===== config.mk =====
export PLATFORM = asap7
export DESIGN_NAME = mlp_wload_ctrl
export DESIGN_NICKNAME = d
export VERILOG_FILES = /design/src/rtl/mlp_wload_ctrl.sv
export SDC_FILE = /design/constraint.sdc
export NUM_CORES = 1
export LEC_CHECK = 0
export BUFFER_PORTS_ARGS = -buffer_cell BUFx2_ASAP7_75t_R
export CELL_PAD_IN_SITES_DETAIL_PLACEMENT = 0
export CELL_PAD_IN_SITES_GLOBAL_PLACEMENT = 1
export CORE_MARGIN = 1
export CORE_UTILIZATION = 46
export CORNER = WC
export CTS_BUF_LIST = BUFx8_ASAP7_75t_R
export CTS_CLUSTER_SIZE = 16
export DETAILED_ROUTE_END_ITERATION = 16
export GPL_TIMING_DRIVEN = 0
export PLACE_DENSITY_LB_ADDON = 0.25
export SLEW_MARGIN = 10
export SYNTH_ARGS = -nofsm -noshare
export SYNTH_HDL_FRONTEND = slang
export SYNTH_SLANG_ARGS = --single-unit

===== constraint.sdc =====
# times in ps, capacitances in fF
create_clock -name aclk -period 785 [get_ports aclk]
set_clock_uncertainty 5 [all_clocks]
set_input_delay 0 -clock aclk [delete_from_list [all_inputs] [get_ports aclk]]
set_output_delay 0 -clock aclk [all_outputs]
set_load 3 [all_outputs]

===== src/rtl/mlp_wload_ctrl.sv =====
// Weight-load sequencer: raises the MLP set[1] load flag, streams weights onto the
// slot/address weight bus, drains the pipeline, then clears the flag again.
module mlp_wload_ctrl #(
    parameter int unsigned N0 = 24,
    parameter int unsigned N1 = 48,
    parameter int unsigned N2 = 48,
    parameter int unsigned N3 = 8
) (
    input  logic        aclk,
    input  logic        aresetn,
    input  logic        start,
    input  logic        s_w_tvalid,
    output logic        s_w_tready,
    input  logic [15:0] s_w_tdata,
    input  logic        s_w_tlast,
    output logic [31:0] w_tdata,
    output logic        set_en,
    output logic [15:0] set_in,
    input  logic [15:0] set_out,
    output logic        act_enable,
    output logic        busy,
    output logic        done,
    output logic        err
);

    typedef enum logic [2:0] {
        StIdle, StSetw, StWaitw, StLoad, StFlush, StClear, StDone
    } state_e;

    state_e      r_state, w_state_nxt;
    logic [1:0]  r_slot;
    logic [6:0]  r_addr;
    logic [1:0]  r_flush_cnt;

    logic        w_accept;
    logic        w_start_ok;
    logic        w_slot_end;
    logic        w_last_word;
    logic [6:0]  w_slot_max;
    logic [3:0]  w_onehot;

    logic [31:0] r_w_tdata, w_w_tdata_nxt;
    logic        r_set_en, w_set_en_nxt;
    logic [15:0] r_set_in, w_set_in_nxt;
    logic        r_done, w_done_nxt;
    logic        r_busy, w_busy_nxt;
    logic        r_act_en, w_act_en_nxt;
    logic        r_err, w_err_nxt;

    always_comb begin
        unique case (r_slot)
            2'd0:    w_slot_max = 7'(N0 - 1);
            2'd1:    w_slot_max = 7'(N1 - 1);
            2'd2:    w_slot_max = 7'(N2 - 1);
            default: w_slot_max = 7'(N3 - 1);
        endcase
    end

    assign s_w_tready  = (r_state == StLoad);
    assign w_accept    = s_w_tvalid && s_w_tready;
    assign w_start_ok  = (r_state == StIdle) && start;
    assign w_slot_end  = (r_addr == w_slot_max);
    assign w_last_word = (r_slot == 2'd3) && w_slot_end;
    assign w_onehot    = 4'b0001 << r_slot;

    // State register
    always_ff @(posedge aclk or negedge aresetn) begin
        if (!aresetn) begin
            r_state <= StIdle;
        end else begin
            r_state <= w_state_nxt;
        end
    end

    // Next-state logic
    always_comb begin
        w_state_nxt = r_state;
        unique case (r_state)
            StIdle:  if (start) w_state_nxt = StSetw;
            StSetw:  w_state_nxt = StWaitw;
            StWaitw: if (set_out[1]) w_state_nxt = StLoad;
            StLoad:  if (w_accept && (w_last_word || s_w_tlast)) w_state_nxt = StFlush;
            StFlush: if (r_flush_cnt == 2'd2) w_state_nxt = StClear;
            StClear: w_state_nxt = StDone;
            StDone:  w_state_nxt = StIdle;
            default: w_state_nxt = StIdle;
        endcase
    end

    // The final word occupies the first FLUSH cycle; two all-zero bus cycles follow.
    always_ff @(posedge aclk or negedge aresetn) begin
        if (!aresetn) begin
            r_slot      <= 2'd0;
            r_addr      <= 7'd0;
            r_flush_cnt <= 2'd0;
        end else begin
            if (w_start_ok) begin
                r_slot <= 2'd0;
                r_addr <= 7'd0;
            end else if (w_accept) begin
                if (w_slot_end) begin
                    r_addr <= 7'd0;
                    r_slot <= r_slot + 2'd1;
                end else begin
                    r_addr <= r_addr + 7'd1;
                end
            end
            r_flush_cnt <= (r_state == StFlush) ? r_flush_cnt + 2'd1 : 2'd0;
        end
    end

    // Output logic, decoded from the next state so the registered outputs track the state
    always_comb begin
        w_w_tdata_nxt = w_accept ? {4'h0, w_onehot, 1'b0, r_addr, s_w_tdata} : 32'h0;
        w_set_en_nxt  = (w_state_nxt == StSetw) || (w_state_nxt == StClear);
        w_set_in_nxt  = set_out;
        if (w_state_nxt == StSetw) begin
            w_set_in_nxt[1] = 1'b1;
        end else if (w_state_nxt == StClear) begin
            w_set_in_nxt[1] = 1'b0;
        end
        w_done_nxt    = (w_state_nxt == StDone);
        w_busy_nxt    = (w_state_nxt != StIdle);
        w_act_en_nxt  = (w_state_nxt == StIdle);
        w_err_nxt     = r_err;
        if (w_start_ok) begin
            w_err_nxt = 1'b0;
        end else if (w_accept && (s_w_tlast != w_last_word)) begin
            w_err_nxt = 1'b1;
        end
    end

    always_ff @(posedge aclk or negedge aresetn) begin
        if (!aresetn) begin
            r_w_tdata <= 32'h0;
            r_set_en  <= 1'b0;
            r_set_in  <= 16'h0;
            r_done    <= 1'b0;
            r_busy    <= 1'b0;
            r_act_en  <= 1'b1;
            r_err     <= 1'b0;
        end else begin
            r_w_tdata <= w_w_tdata_nxt;
            r_set_en  <= w_set_en_nxt;
            r_set_in  <= w_set_in_nxt;
            r_done    <= w_done_nxt;
            r_busy    <= w_busy_nxt;
            r_act_en  <= w_act_en_nxt;
            r_err     <= w_err_nxt;
        end
    end

    assign w_tdata    = r_w_tdata;
    assign set_en     = r_set_en;
    assign set_in     = r_set_in;
    assign done       = r_done;
    assign busy       = r_busy;
    assign act_enable = r_act_en;
    assign err        = r_err;

endmodule


After elaboration in Yosys (flattened, before gate mapping)
Cells that the tools add are included.

word-level totals
  input bits = 37
  word-level logic and storage cells = 63
  output and inout port bits = 54
  register bits = 63

operators by class
  equal/unequal tests = 14
  shift-type cells = 1
  add/subtract/negate cells = 3
  reductions and logical operators = 16
  muxes and demuxes = 18

operators with widths
  cell                                                                   number
  28-bit two-way mux                                                     1
  7-bit two-way mux                                                      3
  3-bit one-hot mux with 6 select lines                                  1
  3-bit equality test, second input constant                             4
  3-bit two-way mux                                                      4
  6-bit one-hot mux with 2 select lines                                  1
  2-bit two-way mux                                                      4
  7-bit by 1-bit adder with 7-bit output, second input constant          1
  7-bit equality test                                                    1
  2-bit equality test, second input constant                             3
  3-bit by 1-bit equality test with 1-bit output, second input constant  2
  3-bit by 2-bit equality test with 1-bit output, second input constant  2
  3-bit zero test                                                        2
  2-bit nonzero test                                                     3
  1-bit logical AND                                                      5
  2-bit by 1-bit adder with 2-bit output, second input constant          2
  1-bit two-way mux                                                      4
  1-bit by 2-bit << shifter with 4-bit output, first input constant      1
  3-bit nonzero test                                                     1
  2-bit by 1-bit equality test with 1-bit output, second input constant  1
  2-bit zero test                                                        1
  1-bit logical OR                                                       2
  2-bit AND reduction                                                    1
  2-bit OR reduction                                                     1
  1-bit != test                                                          1

Logic depth before layout (Yosys ltp)
Gate-level depths: netlist of the first run.

  depth after elaboration = 12
  gate-level depth with buffers = 8

Worst setup path before layout of the first run
OpenSTA, ideal clock, no wires.

  path kind = reg-to-reg
  start = register r_state[1]
  end = register r_addr[5]
  setup slack = 367.4 ps
  data arrival time = 379.6 ps
  cell stages (with the launch flop) = 8
  library setup time = 33.1 ps
  path through = DFFASRHQNx1 -> BUFx6f -> OR4x1 -> BUFx6f -> AO21x2 -> OR2x2 -> XOR2x2 -> AND2x4

on the way
  word-level cells in the longest chain between the ends = 3
  elaborated cells between the ends (all ways) = 6

RTL lines
  what                                                                               line    RTL
  start: declaration                                                                 30      state_e r_state, w_state_nxt;
  start signal: assignment                                                           69      r_state <= StIdle;
  start signal: assignment                                                           71      r_state <= w_state_nxt;
  3-bit by 2-bit equality test with 1-bit output or 3-bit zero test (tied branches)  59, 61
  1-bit logical AND, on equally long branches                                        60, 61
  2-bit nonzero test (no line) or 7-bit two-way mux (tied branches)                  n/a
  end signal: assignment                                                             105     r_addr <= r_addr + 7'd1;
  end: declaration                                                                   32      logic [6:0] r_addr;

Parallel ways exist; a longest one is shown, timed or not.
A chain may end at the register's enable or synchronous reset.

Worst setup path after layout of the first run
  start = register r_state[0]
  end = register r_addr[3]

The elaborated chain is that of the path after synthesis.

==> flow_metrics.tcl, run 1 <==
set metrics [dict create \
    m3_length_um 386 \
    ir_drop_mv 1.26 \
    diodes 0 \
    cts_sinks 62 \
    cts.reportedPaths.clkPinSlew_ps 23 \
    tns_ps 0 \
    drc 0 \
    cp_slowest_cell "DFFASRHQNx1" \
    post-cts-setup-buffer-count 0 \
    wl_m2_um 271 \
    slew_violations 0 \
    dieArea_um2 121 \
    ant_nets 0 \
    clk_latency_ps 74 \
    yosysUniqueCellTypes 30 \
    rows 33 \
    clock.fmax_mhz 2240 \
    cts_tree "done" \
    grt_pass1_vias 2893 \
    crit_fanout 9 \
    wl_m4_um 91 \
    status "finished, final reports clean" \
    grt.total_usage_pct 8.56 \
    rrSetupSlack_ps 338 \
    dr.pass1.iters 3 \
    min_period_over_period_pct 56.9 \
    crit_chain "INVx1, AND4x1, BUFx3, OA211x2, NAND2x1, AND2x4, AND3x2" \
    coreArea_um2 79.9 \
    placed_cell_area_um2 48.9 \
    yosys-top-cells-area "DFFASRHQNx1 63%, INVx1 6.8%, AND2x2 5.2%" \
    end_kind "flip-flop" \
    hold_violations 0 \
    setup_viol 0 \
    path_class "flip-flop to flip-flop" \
    avgRoutedWirePerCell_um 1.39 \
    synth_top_flop_cell "DFFASRHQNx1" \
    start_util_pct 46.7 \
    crit_buf_inv 2 \
    power_density_nw_per_um2 3650 \
    syn_to_final_growth_pct 55.7 \
    nets 532 \
    dp_hpwl_um 498 \
    n_fill_cell 367 \
    numCtsBuffers 9 \
    slew_headroom_pct 57.2 \
    vias_per_cell 5.05 \
    crit_family "simple AND/OR/NAND/NOR gates" \
    syn_area_um2 37.3 \
    synth_largest_area_cell "DFFASRHQNx1" \
    slowest_delay_ps 114 \
    p_leak_nw 628 \
    clock-root-buffer "BUFx8" \
    rsz0062_at_grt "no" \
    grt_max_degree 27 \
    drtIter0Drc 31 \
    hold_end "w_tdata[15]$_DFF_PN0_" \
    hold_path.class "input port to flip-flop" \
    ys_ff_latch 62 \
    period_needed_ps 447 \
    h-tree-depth 3 \
    multi_input_area_um2 9.46 \
    synth-async-reset-ratio_pct 100 \
    tightestPinTransition_ps 137 \
    cp-start-kind "flip-flop" \
    syn_avg_cell_area_um2 0.159 \
    place.gp.congestion 0.513 \
    cap_violations 0 \
    reg2reg_depth 7 \
    r2r_start "r_state[0]$_DFF_PN0_" \
    ys_top_cells_by_count "62 x DFFASRHQNx1, 58 x INVx1, 22 x AND2x2, 10 x AND3x1, 10 x NOR2x1" \
    holdCritStartpoint "s_w_tdata[15]" \
    ys_warn_count 1 \
    num_vias 2859 \
    routed_wirelength_um 788 \
    whs_path_depth 4 \
    regArea_um2 23.5 \
    synthMostInstantiatedCell "DFFASRHQNx1" \
    grt-ovfl-total 0 \
    ios 91 \
    crit_arrival_ps 484 \
    final_cell_area_um2 58.1 \
    dieHeight_um 11.0 \
    drive_above_1_share_pct 52.2 \
    clockBufferDepth 2 \
    die_w_um 11.0 \
    required_ps 823 \
    grt_pass1_wl_mm 1.33 \
    synth_top_area_share_pct 63.0 \
    r2r_end "r_addr[3]$_DFFE_PN0P_" \
    io_buffers 85 \
    seq_area_frac_synth_pct 63.0 \
    syn_inst 235 \
]
[layout make-up]
type,count,share of cell area [%]
inverters,60,4.67
tie cells,67,5.04
multi-input cells,95,16.3
flip-flops and latches,62,40.4
repair buffers,184,23.8
clock inverters,6,0.753
clock buffers,10,3.01
well taps,66,3.31
plain buffers,16,2.68
[layer usage]
metal	GRT usage, %	share of wire [%]	vias up
M1	-	-	1141
M5	3.40	4.8	0
M6	0	0	0
M2	18.0	34	1498
M7	0	0	-
M4	3.47	12	47
M3	17.3	49	173
[state kept, by name, summed over array words and instances, names as in the netlist]
signal       cells
w_tdata         27
set_in          16
r_addr           7
r_state          3
r_flush_cnt      2
r_slot           2
act_enable       1
busy             1
done             1
err              1
set_en           1
[cells in the final DEF (no fill, tap or decap), drive strengths merged]
cell / instances
OA21: 4
XNOR2: 1
OR2: 2
AND3: 12
XOR2: 5
OR4: 2
AO221: 1
OR3: 4
NAND2: 8
AND2: 24
OAI21: 4
INV: 66
AO32: 1
AO21: 7
OA211: 4
NOR2: 11
TIEHI: 62
AND4: 5
BUF: 210
DFFASRHQN: 62
TIELO: 5
[where the power goes]
part / leakage (nW) / switching, mW / internal (mW)
Combinational: 457 / 0.0359 / 0.0351
Clock: 39.4 / 0.0278 / 0.0360
Sequential: 132 / 0.00741 / 0.0693
[kinds of logic after synthesis]
group | synth area share, %
and+or+nand+nor | 16.8
DFF | 63.0
xor gates and xnor gates | 2.62
AOI/OAI and AO/OA | 5.98
buffers and inverters | 11.4
other | 0.234
[timing repair]
action,in CTS,in global routing
hold endpoints to repair,73,1
gates resized for setup,0,0
hold buffers,96,1
[per-stage QoR]
| stage | std cells | setup WS [ps] | utilization, % | total power, mW | hold WS [ps] |
|---|---|---|---|---|---|
| after floorplan | 300 | 367 | - | 0.125 | -47.8 |
| after detailed placement | 453 | 344 | 61.2 | 0.143 | 1.89 |
| after global routing | 566 | 328 | 72.8 | 0.220 | 0.0245 |
| after CTS | 565 | 341 | 72.7 | 0.213 | 0.315 |
| final | 566 | 338 | 72.8 | 0.212 | 1.04 |
| after global placement | 451 | 348 | 60.5 | 0.142 | 1.73 |
[worst reg2reg max path, delay by kind of cell (launching register included)]
kind,cells,stage delay [ps]
buffers and inverters,2,78
AND/OR/NAND/NOR,4,153
AO/OA/AOI/OAI,1,67
flip-flops,1,114
[how the worst max path moves through the flow]
stage | from | endpoint | slack, ps | cells past startpoint
3_3_place_gp | r_state[0]$_DFF_PN0_ | r_addr[4]$_DFFE_PN0P_ | 348 | 7
4_1_cts | r_state[0]$_DFF_PN0_ | r_addr[3]$_DFFE_PN0P_ | 341 | 7
5_1_grt | r_state[0]$_DFF_PN0_ | r_addr[3]$_DFFE_PN0P_ | 328 | 7
3_5_place_dp | r_state[0]$_DFF_PN0_ | r_addr[4]$_DFFE_PN0P_ | 344 | 7
6_report | r_state[0]$_DFF_PN0_ | r_addr[3]$_DFFE_PN0P_ | 338 | 7
2_1_floorplan | r_state[1]$_DFF_PN0_ | r_addr[5]$_DFFE_PN0P_ | 367 | 7
(Power assumes the default switching activity.)
==> inputs of run 2 (changes only) <==
--- a/config.mk
+++ b/config.mk
@@ -9,7 +9,7 @@
 export CELL_PAD_IN_SITES_DETAIL_PLACEMENT = 0
 export CELL_PAD_IN_SITES_GLOBAL_PLACEMENT = 1
 export CORE_MARGIN = 1
-export CORE_UTILIZATION = 46
+export CORE_UTILIZATION = 38
 export CORNER = WC
 export CTS_BUF_LIST = BUFx8_ASAP7_75t_R
 export CTS_CLUSTER_SIZE = 16
==> constraint.sdc (replaced) <==
# times in ps, capacitances in fF
create_clock -name aclk -period 365 [get_ports aclk]
set_clock_uncertainty 5 [all_clocks]
set_input_delay 0 -clock aclk [delete_from_list [all_inputs] [get_ports aclk]]
set_output_delay 0 -clock aclk [all_outputs]
set_load 3 [all_outputs]
==> run 2 against run 1 <==
Compared with the run above: the run now ends with negative setup slack unresolved; cell count rose by 7.4%; hold slack lost 0.21 ps; design area rose by 5.8%; flip-flop and latch count unchanged; sequential power is 110% higher; critical path type unchanged; critical endpoint is now r_addr[5]$_DFFE_PN0P_; largest cell class unchanged.
==> flow_metrics.tcl, run 2 (synthesized netlist as in run 1, its figures left out) <==
set metrics [dict create \
    status "complete, but fails checks" \
    failed_checks "negative setup slack" \
    grt_pass1_wl_mm 1.32 \
    die_w_um 11.9 \
    cp_common_cell "OR2x2" \
    swShare_pct 34.6 \
    routed_wirelength_um 810 \
    grt_pass1_vias 3067 \
    min_period_over_period_pct 111 \
    nets 568 \
    dp_hpwl_um 521 \
    required_ps 406 \
    grt.total_usage_pct 7.29 \
    coreArea_um2 96.1 \
    path_class "flip-flop to flip-flop" \
    tightestPinTransition_ps 110 \
    p_leak_nw 696 \
    power_density_nw_per_um2 7820 \
    period_needed_ps 405 \
    slew_violations 0 \
    p_comb_share_pct 37.4 \
    diodes 0 \
    crit_fanout 3 \
    dieArea_um2 142 \
    setup_viol 8 \
    holdWs_ps 0.832 \
    holdCritStartpoint "s_w_tdata[10]" \
    syn_to_final_growth_pct 64.7 \
    cp_slowest_cell "DFFASRHQNx1" \
    rows 36 \
    drive_above_1_share_pct 56.9 \
    cts_sinks 62 \
    avgRoutedWirePerCell_um 1.33 \
    start_util_pct 38.9 \
    slowest_delay_ps 114 \
    layout_setup_ws_ps -40.1 \
    layoutNonFillerInstCount 608 \
    reg2reg_depth 6 \
    clkPwrFrac_pct 28.7 \
    clockBufferDepth 2 \
    grt_max_degree 25 \
    slew_headroom_pct 65.6 \
    numCtsBuffers 9 \
    dpl_worst_slack_ps -75.1 \
    drtIter0Drc 58 \
    cap_violations 0 \
    hold_end "w_tdata[10]$_DFF_PN0_" \
    crit_family "simple AND/OR/NAND/NOR gates" \
    hold_path.class "input port to flip-flop" \
    largest_reg_flops 27 \
    r2r_end "r_addr[5]$_DFFE_PN0P_" \
    drc 0 \
    ir_drop_mv 2.80 \
    tns_ps -117 \
    whs_path_depth 4 \
    power.switching_mw 0.166 \
    ant_nets 0 \
    m3_length_um 388 \
    rsz0062_at_grt "yes" \
    crit_chain "OR3x1, OR2x2, AO21x2, OR2x2, XOR2x2, AND2x4" \
    clock-root-buffer "BUFx8" \
    end_kind "flip-flop" \
    clk_latency_ps 74 \
    wl_m2_um 290 \
    internal_power_mw 0.314 \
    cts_tree "done" \
    dp_cells 459 \
    h-tree-depth 3 \
    vias_per_cell 4.94 \
    dieHeight_um 11.9 \
    crit_arrival_ps 446 \
    num_vias 3003 \
    rrSetupSlack_ps -40 \
    cp-start-kind "flip-flop" \
    hold_violations 0 \
    ios 91 \
    dr.pass1.iters 2 \
    cts.reportedPaths.clkPinSlew_ps 23 \
    io_buffers 85 \
    crit_buf_inv 0 \
    power_frac_seq_pct 33.9 \
    grt-ovfl-total 0 \
    wl_m4_um 97 \
    place.gp.congestion 0.514 \
    r2r_start "r_addr[1]$_DFFE_PN0P_" \
    cp-startpoint "r_addr[1]$_DFFE_PN0P_" \
    clock.fmax_mhz 2470 \
    final_cell_mix "219 x BUFx2, 62 x DFFASRHQNx1, 62 x TIEHIx1, 56 x INVx1, 22 x AND2x2" \
    layout_commonest_cell "BUFx2" \
]
[run 2: changes by cell type in the layout (fill, tap and decap cells not counted), sizes merged]
cell,delta
BUF,+35
INV,+1
[run 2: cell type report]
type | count | area [µm²]
Buffer | 12 | 1.20
Clock buffer | 9 | 1.57
Clock inverter | 7 | 0.598
Fill cell | 522 | 34.6
Inverter | 60 | 2.76
Multi-Input combinational cell | 95 | 9.68
Sequential cell | 62 | 23.5
Tap cell | 72 | 2.10
Tie cell | 67 | 2.93
Timing Repair Buffer | 224 | 17.1
[run 2: worst max path at each step]
| stage | depth (start not counted) | slack, ps | end |
|---|---|---|---|
| 2_1_floorplan | 7 | -49 | r_addr[5]$_DFFE_PN0P_ |
| 3_3_place_gp | 7 | -75 | r_addr[3]$_DFFE_PN0P_ |
| 3_5_place_dp | 7 | -75 | r_addr[3]$_DFFE_PN0P_ |
| 4_1_cts | 7 | -45 | r_addr[5]$_DFFE_PN0P_ |
| 5_1_grt | 6 | -49 | r_addr[5]$_DFFE_PN0P_ |
| 6_report | 6 | -40 | r_addr[5]$_DFFE_PN0P_ |
[run 2: repair_timing]
action / in CTS / in global routing
gates resized for setup: 10 / 11
pin swaps: 18 / 16
endpoints found under the setup margin: 31 / 23
setup buffers: 25 / 8
hold buffers: 102 / 3
hold endpoints to repair: 78 / 3
[run 2: worst register-to-register path, stage by stage, from the launching register on]
cell and delay [ps]:
DFFASRHQNx1 114, OR3x1 62, OR2x2 41, AO21x2 41, OR2x2 38, XOR2x2 50, AND2x4 27
[run 2: through the flow]
stage	cell area [µm²]	total power [mW]	utilization [%]
after floorplan	40.2	0.268	-
after global placement	48.5	0.305	50.5
after detailed placement	49.1	0.308	51.1
after CTS	60.8	0.478	63.3
after global routing	61.5	0.498	64.0
final	61.5	0.481	64.0
[run 2: power groups by stage]
stage	combinational (mW)	sequential (mW)	clock, mW
4_1_cts	0.175	0.163	0.140
5_1_grt	0.189	0.164	0.145
3_3_place_gp	0.137	0.168	0
2_1_floorplan	0.102	0.166	0
6_report	0.180	0.163	0.138
3_5_place_dp	0.140	0.168	0
[run 2: metal layers]
layer	GRT usage [%]	part of all wire, %
M5	2.94	4.2
M3	15.1	48
M4	2.66	12
M2	15.0	36
M7	0	0
M6	0	0
==> inputs of run 3 (changes only) <==
--- a/config.mk
+++ b/config.mk
@@ -5,7 +5,7 @@
 export SDC_FILE = /design/constraint.sdc
 export NUM_CORES = 1
 export LEC_CHECK = 0
-export BUFFER_PORTS_ARGS = -buffer_cell BUFx2_ASAP7_75t_R
+export BUFFER_PORTS_ARGS = -buffer_cell BUFx4_ASAP7_75t_R
 export CELL_PAD_IN_SITES_DETAIL_PLACEMENT = 0
 export CELL_PAD_IN_SITES_GLOBAL_PLACEMENT = 1
 export CORE_MARGIN = 1
==> run 3 against run 2 <==
Compared with the run above: the run still ends with negative setup slack unresolved; count of clock-buffer cells in the layout is the same; die area is the same; cell count shrank 3.9%; sequential power is essentially flat; hold slack gained 11 ps; register-to-register slack is essentially flat; critical path type unchanged.
==> flow_metrics.tcl, run 3 (synthesized netlist as in run 1, its figures left out) <==
set metrics [dict create \
    status "complete, but fails checks" \
    failed_checks "negative setup slack" \
    p_total_mw 0.478 \
    internal_power_mw 0.319 \
    nets 544 \
    dp_hpwl_um 501 \
    crit_cells 6 \
    dr.pass1.iters 2 \
    grt.total_usage_pct 7.32 \
    p_comb_share_pct 38.3 \
    required_ps 407 \
    drtIter0Drc 35 \
    path_class "flip-flop to flip-flop" \
    power_density_nw_per_um2 7740 \
    crit_chain "OR3x1, OR2x2, AO21x2, OR2x2, XOR2x2, AND2x4" \
    slowest_delay_ps 115 \
    layout_commonest_cell "BUFx2" \
    cp_common_cell "OR2x2" \
    crit_family "simple AND/OR/NAND/NOR gates" \
    drc 0 \
    tns_ps -163 \
    crit_buf_inv 0 \
    cts.reportedPaths.clkPinSlew_ps 22 \
    p_leak_nw 746 \
    setup_viol 8 \
    drive_above_1_share_pct 54.3 \
    rows 36 \
    tightestPinTransition_ps 108 \
    power.switching_mw 0.158 \
    clock-root-buffer "BUFx8" \
    crit_arrival_ps 448 \
    grt_max_degree 52 \
    place.gp.congestion 0.505 \
    power_frac_seq_pct 34.3 \
    placed_cell_area_um2 51.0 \
    grt_pass1_wl_mm 1.30 \
    rrSetupSlack_ps -42 \
    vias_per_cell 4.97 \
    r2r_start "r_addr[1]$_DFFE_PN0P_" \
    avgRoutedWirePerCell_um 1.35 \
    start_util_pct 38.9 \
    clock.fmax_mhz 2460 \
    syn_to_final_growth_pct 65.2 \
    cap_violations 0 \
    crit_fanout 4 \
    grt_pass1_vias 2968 \
    dp_cells 457 \
    cts_sinks 62 \
    cp-start-kind "flip-flop" \
    ios 91 \
    swShare_pct 33.0 \
    layout_setup_ws_ps -41.6 \
    numCtsBuffers 9 \
    end_kind "flip-flop" \
    ant_nets 0 \
    hold_path.class "input port to flip-flop" \
    ir_drop_mv 3.11 \
    num_vias 2905 \
    die_w_um 11.9 \
    rsz0062_at_grt "yes" \
    coreArea_um2 96.1 \
    final_cell_area_um2 61.7 \
    final_cell_mix "111 x BUFx2, 85 x BUFx4, 62 x DFFASRHQNx1, 62 x TIEHIx1, 58 x INVx1" \
    diodes 0 \
    clkPwrFrac_pct 27.5 \
    holdWs_ps 11.7 \
    dieHeight_um 11.9 \
    min_period_over_period_pct 111 \
    slew_headroom_pct 66.3 \
    slew_violations 0 \
    routed_wirelength_um 789 \
    largest_reg_flops 27 \
    cp-startpoint "r_addr[1]$_DFFE_PN0P_" \
    hold_violations 0 \
    dieArea_um2 142 \
    clk_latency_ps 74 \
    cp_slowest_cell "DFFASRHQNx1" \
    clockBufferDepth 2 \
    cts_tree "done" \
    grt-ovfl-total 0 \
    h-tree-depth 3 \
    io_buffers 85 \
    layoutNonFillerInstCount 584 \
    r2r_end "r_addr[5]$_DFFE_PN0P_" \
    period_needed_ps 407 \
    reg2reg_depth 6 \
    critical_path.endpoint "r_addr[5]$_DFFE_PN0P_" \
]
run 3: worst min path at each step:
stage	from	to	slack [ps]	depth (start not counted)
after floorplan	aresetn	act_enable$_DFF_PN1_	-48	0
after global placement	set_out[8]	set_in[8]$_DFF_PN0_	14	1
after detailed placement	set_out[6]	set_in[6]$_DFF_PN0_	14	1
after CTS	set_out[2]	set_in[2]$_DFF_PN0_	10	4
after global routing	set_out[11]	set_in[11]$_DFF_PN0_	9	4
final	set_out[11]	set_in[11]$_DFF_PN0_	12	4
run 3: layout make-up:
type	instances	area, µm²
Buffer	12	1.20
Inverter	60	2.73
Sequential cell	62	23.5
Clock inverter	7	0.496
Tap cell	72	2.10
Timing Repair Buffer	200	17.5
Clock buffer	9	1.57
Fill cell	498	34.4
Tie cell	67	2.93
Multi-Input combinational cell	95	9.62
run 3: timing repair:
action	in CTS	in global routing
hold buffers	89	0
setup buffers	23	3
endpoints found under the hold margin	99	0
pin swaps	17	12
setup endpoints to repair	31	30
run 3: metal layers:
layer	part of all wire (%)	wire [µm]	vias up	GRT usage (%)
M2	36	287	1536	15.0
M3	47	373	161	14.7
M5	4.8	38	0	3.53
M4	11	90	43	2.81
M7	0	0	-	0
M1	-	-	1165	-
M6	0	0	0	0
run 3: worst min-delay path, stage by stage:
cell   delay (ps)
BUFx2          23
BUFx2          26
BUFx4          37
BUFx2          28
run 3: metrics by stage:
stage / util (%) / worst slack, ps
5_1_grt: 64.2 / -48.6
4_1_cts: 64.3 / -47.0
3_5_place_dp: 53.1 / -72.7
3_3_place_gp: 53.1 / -72.7
6_report: 64.2 / -41.6
2_1_floorplan: - / -49.4
run 3: power by group through the flow:
stage                     clock network (mW)  registers, mW  logic, mW
after floorplan                            0          0.166      0.102
after global placement                     0          0.168      0.151
after detailed placement                   0          0.168      0.152
after CTS                              0.133          0.164      0.185
after global routing                   0.140          0.165      0.191
final                                  0.131          0.164      0.183
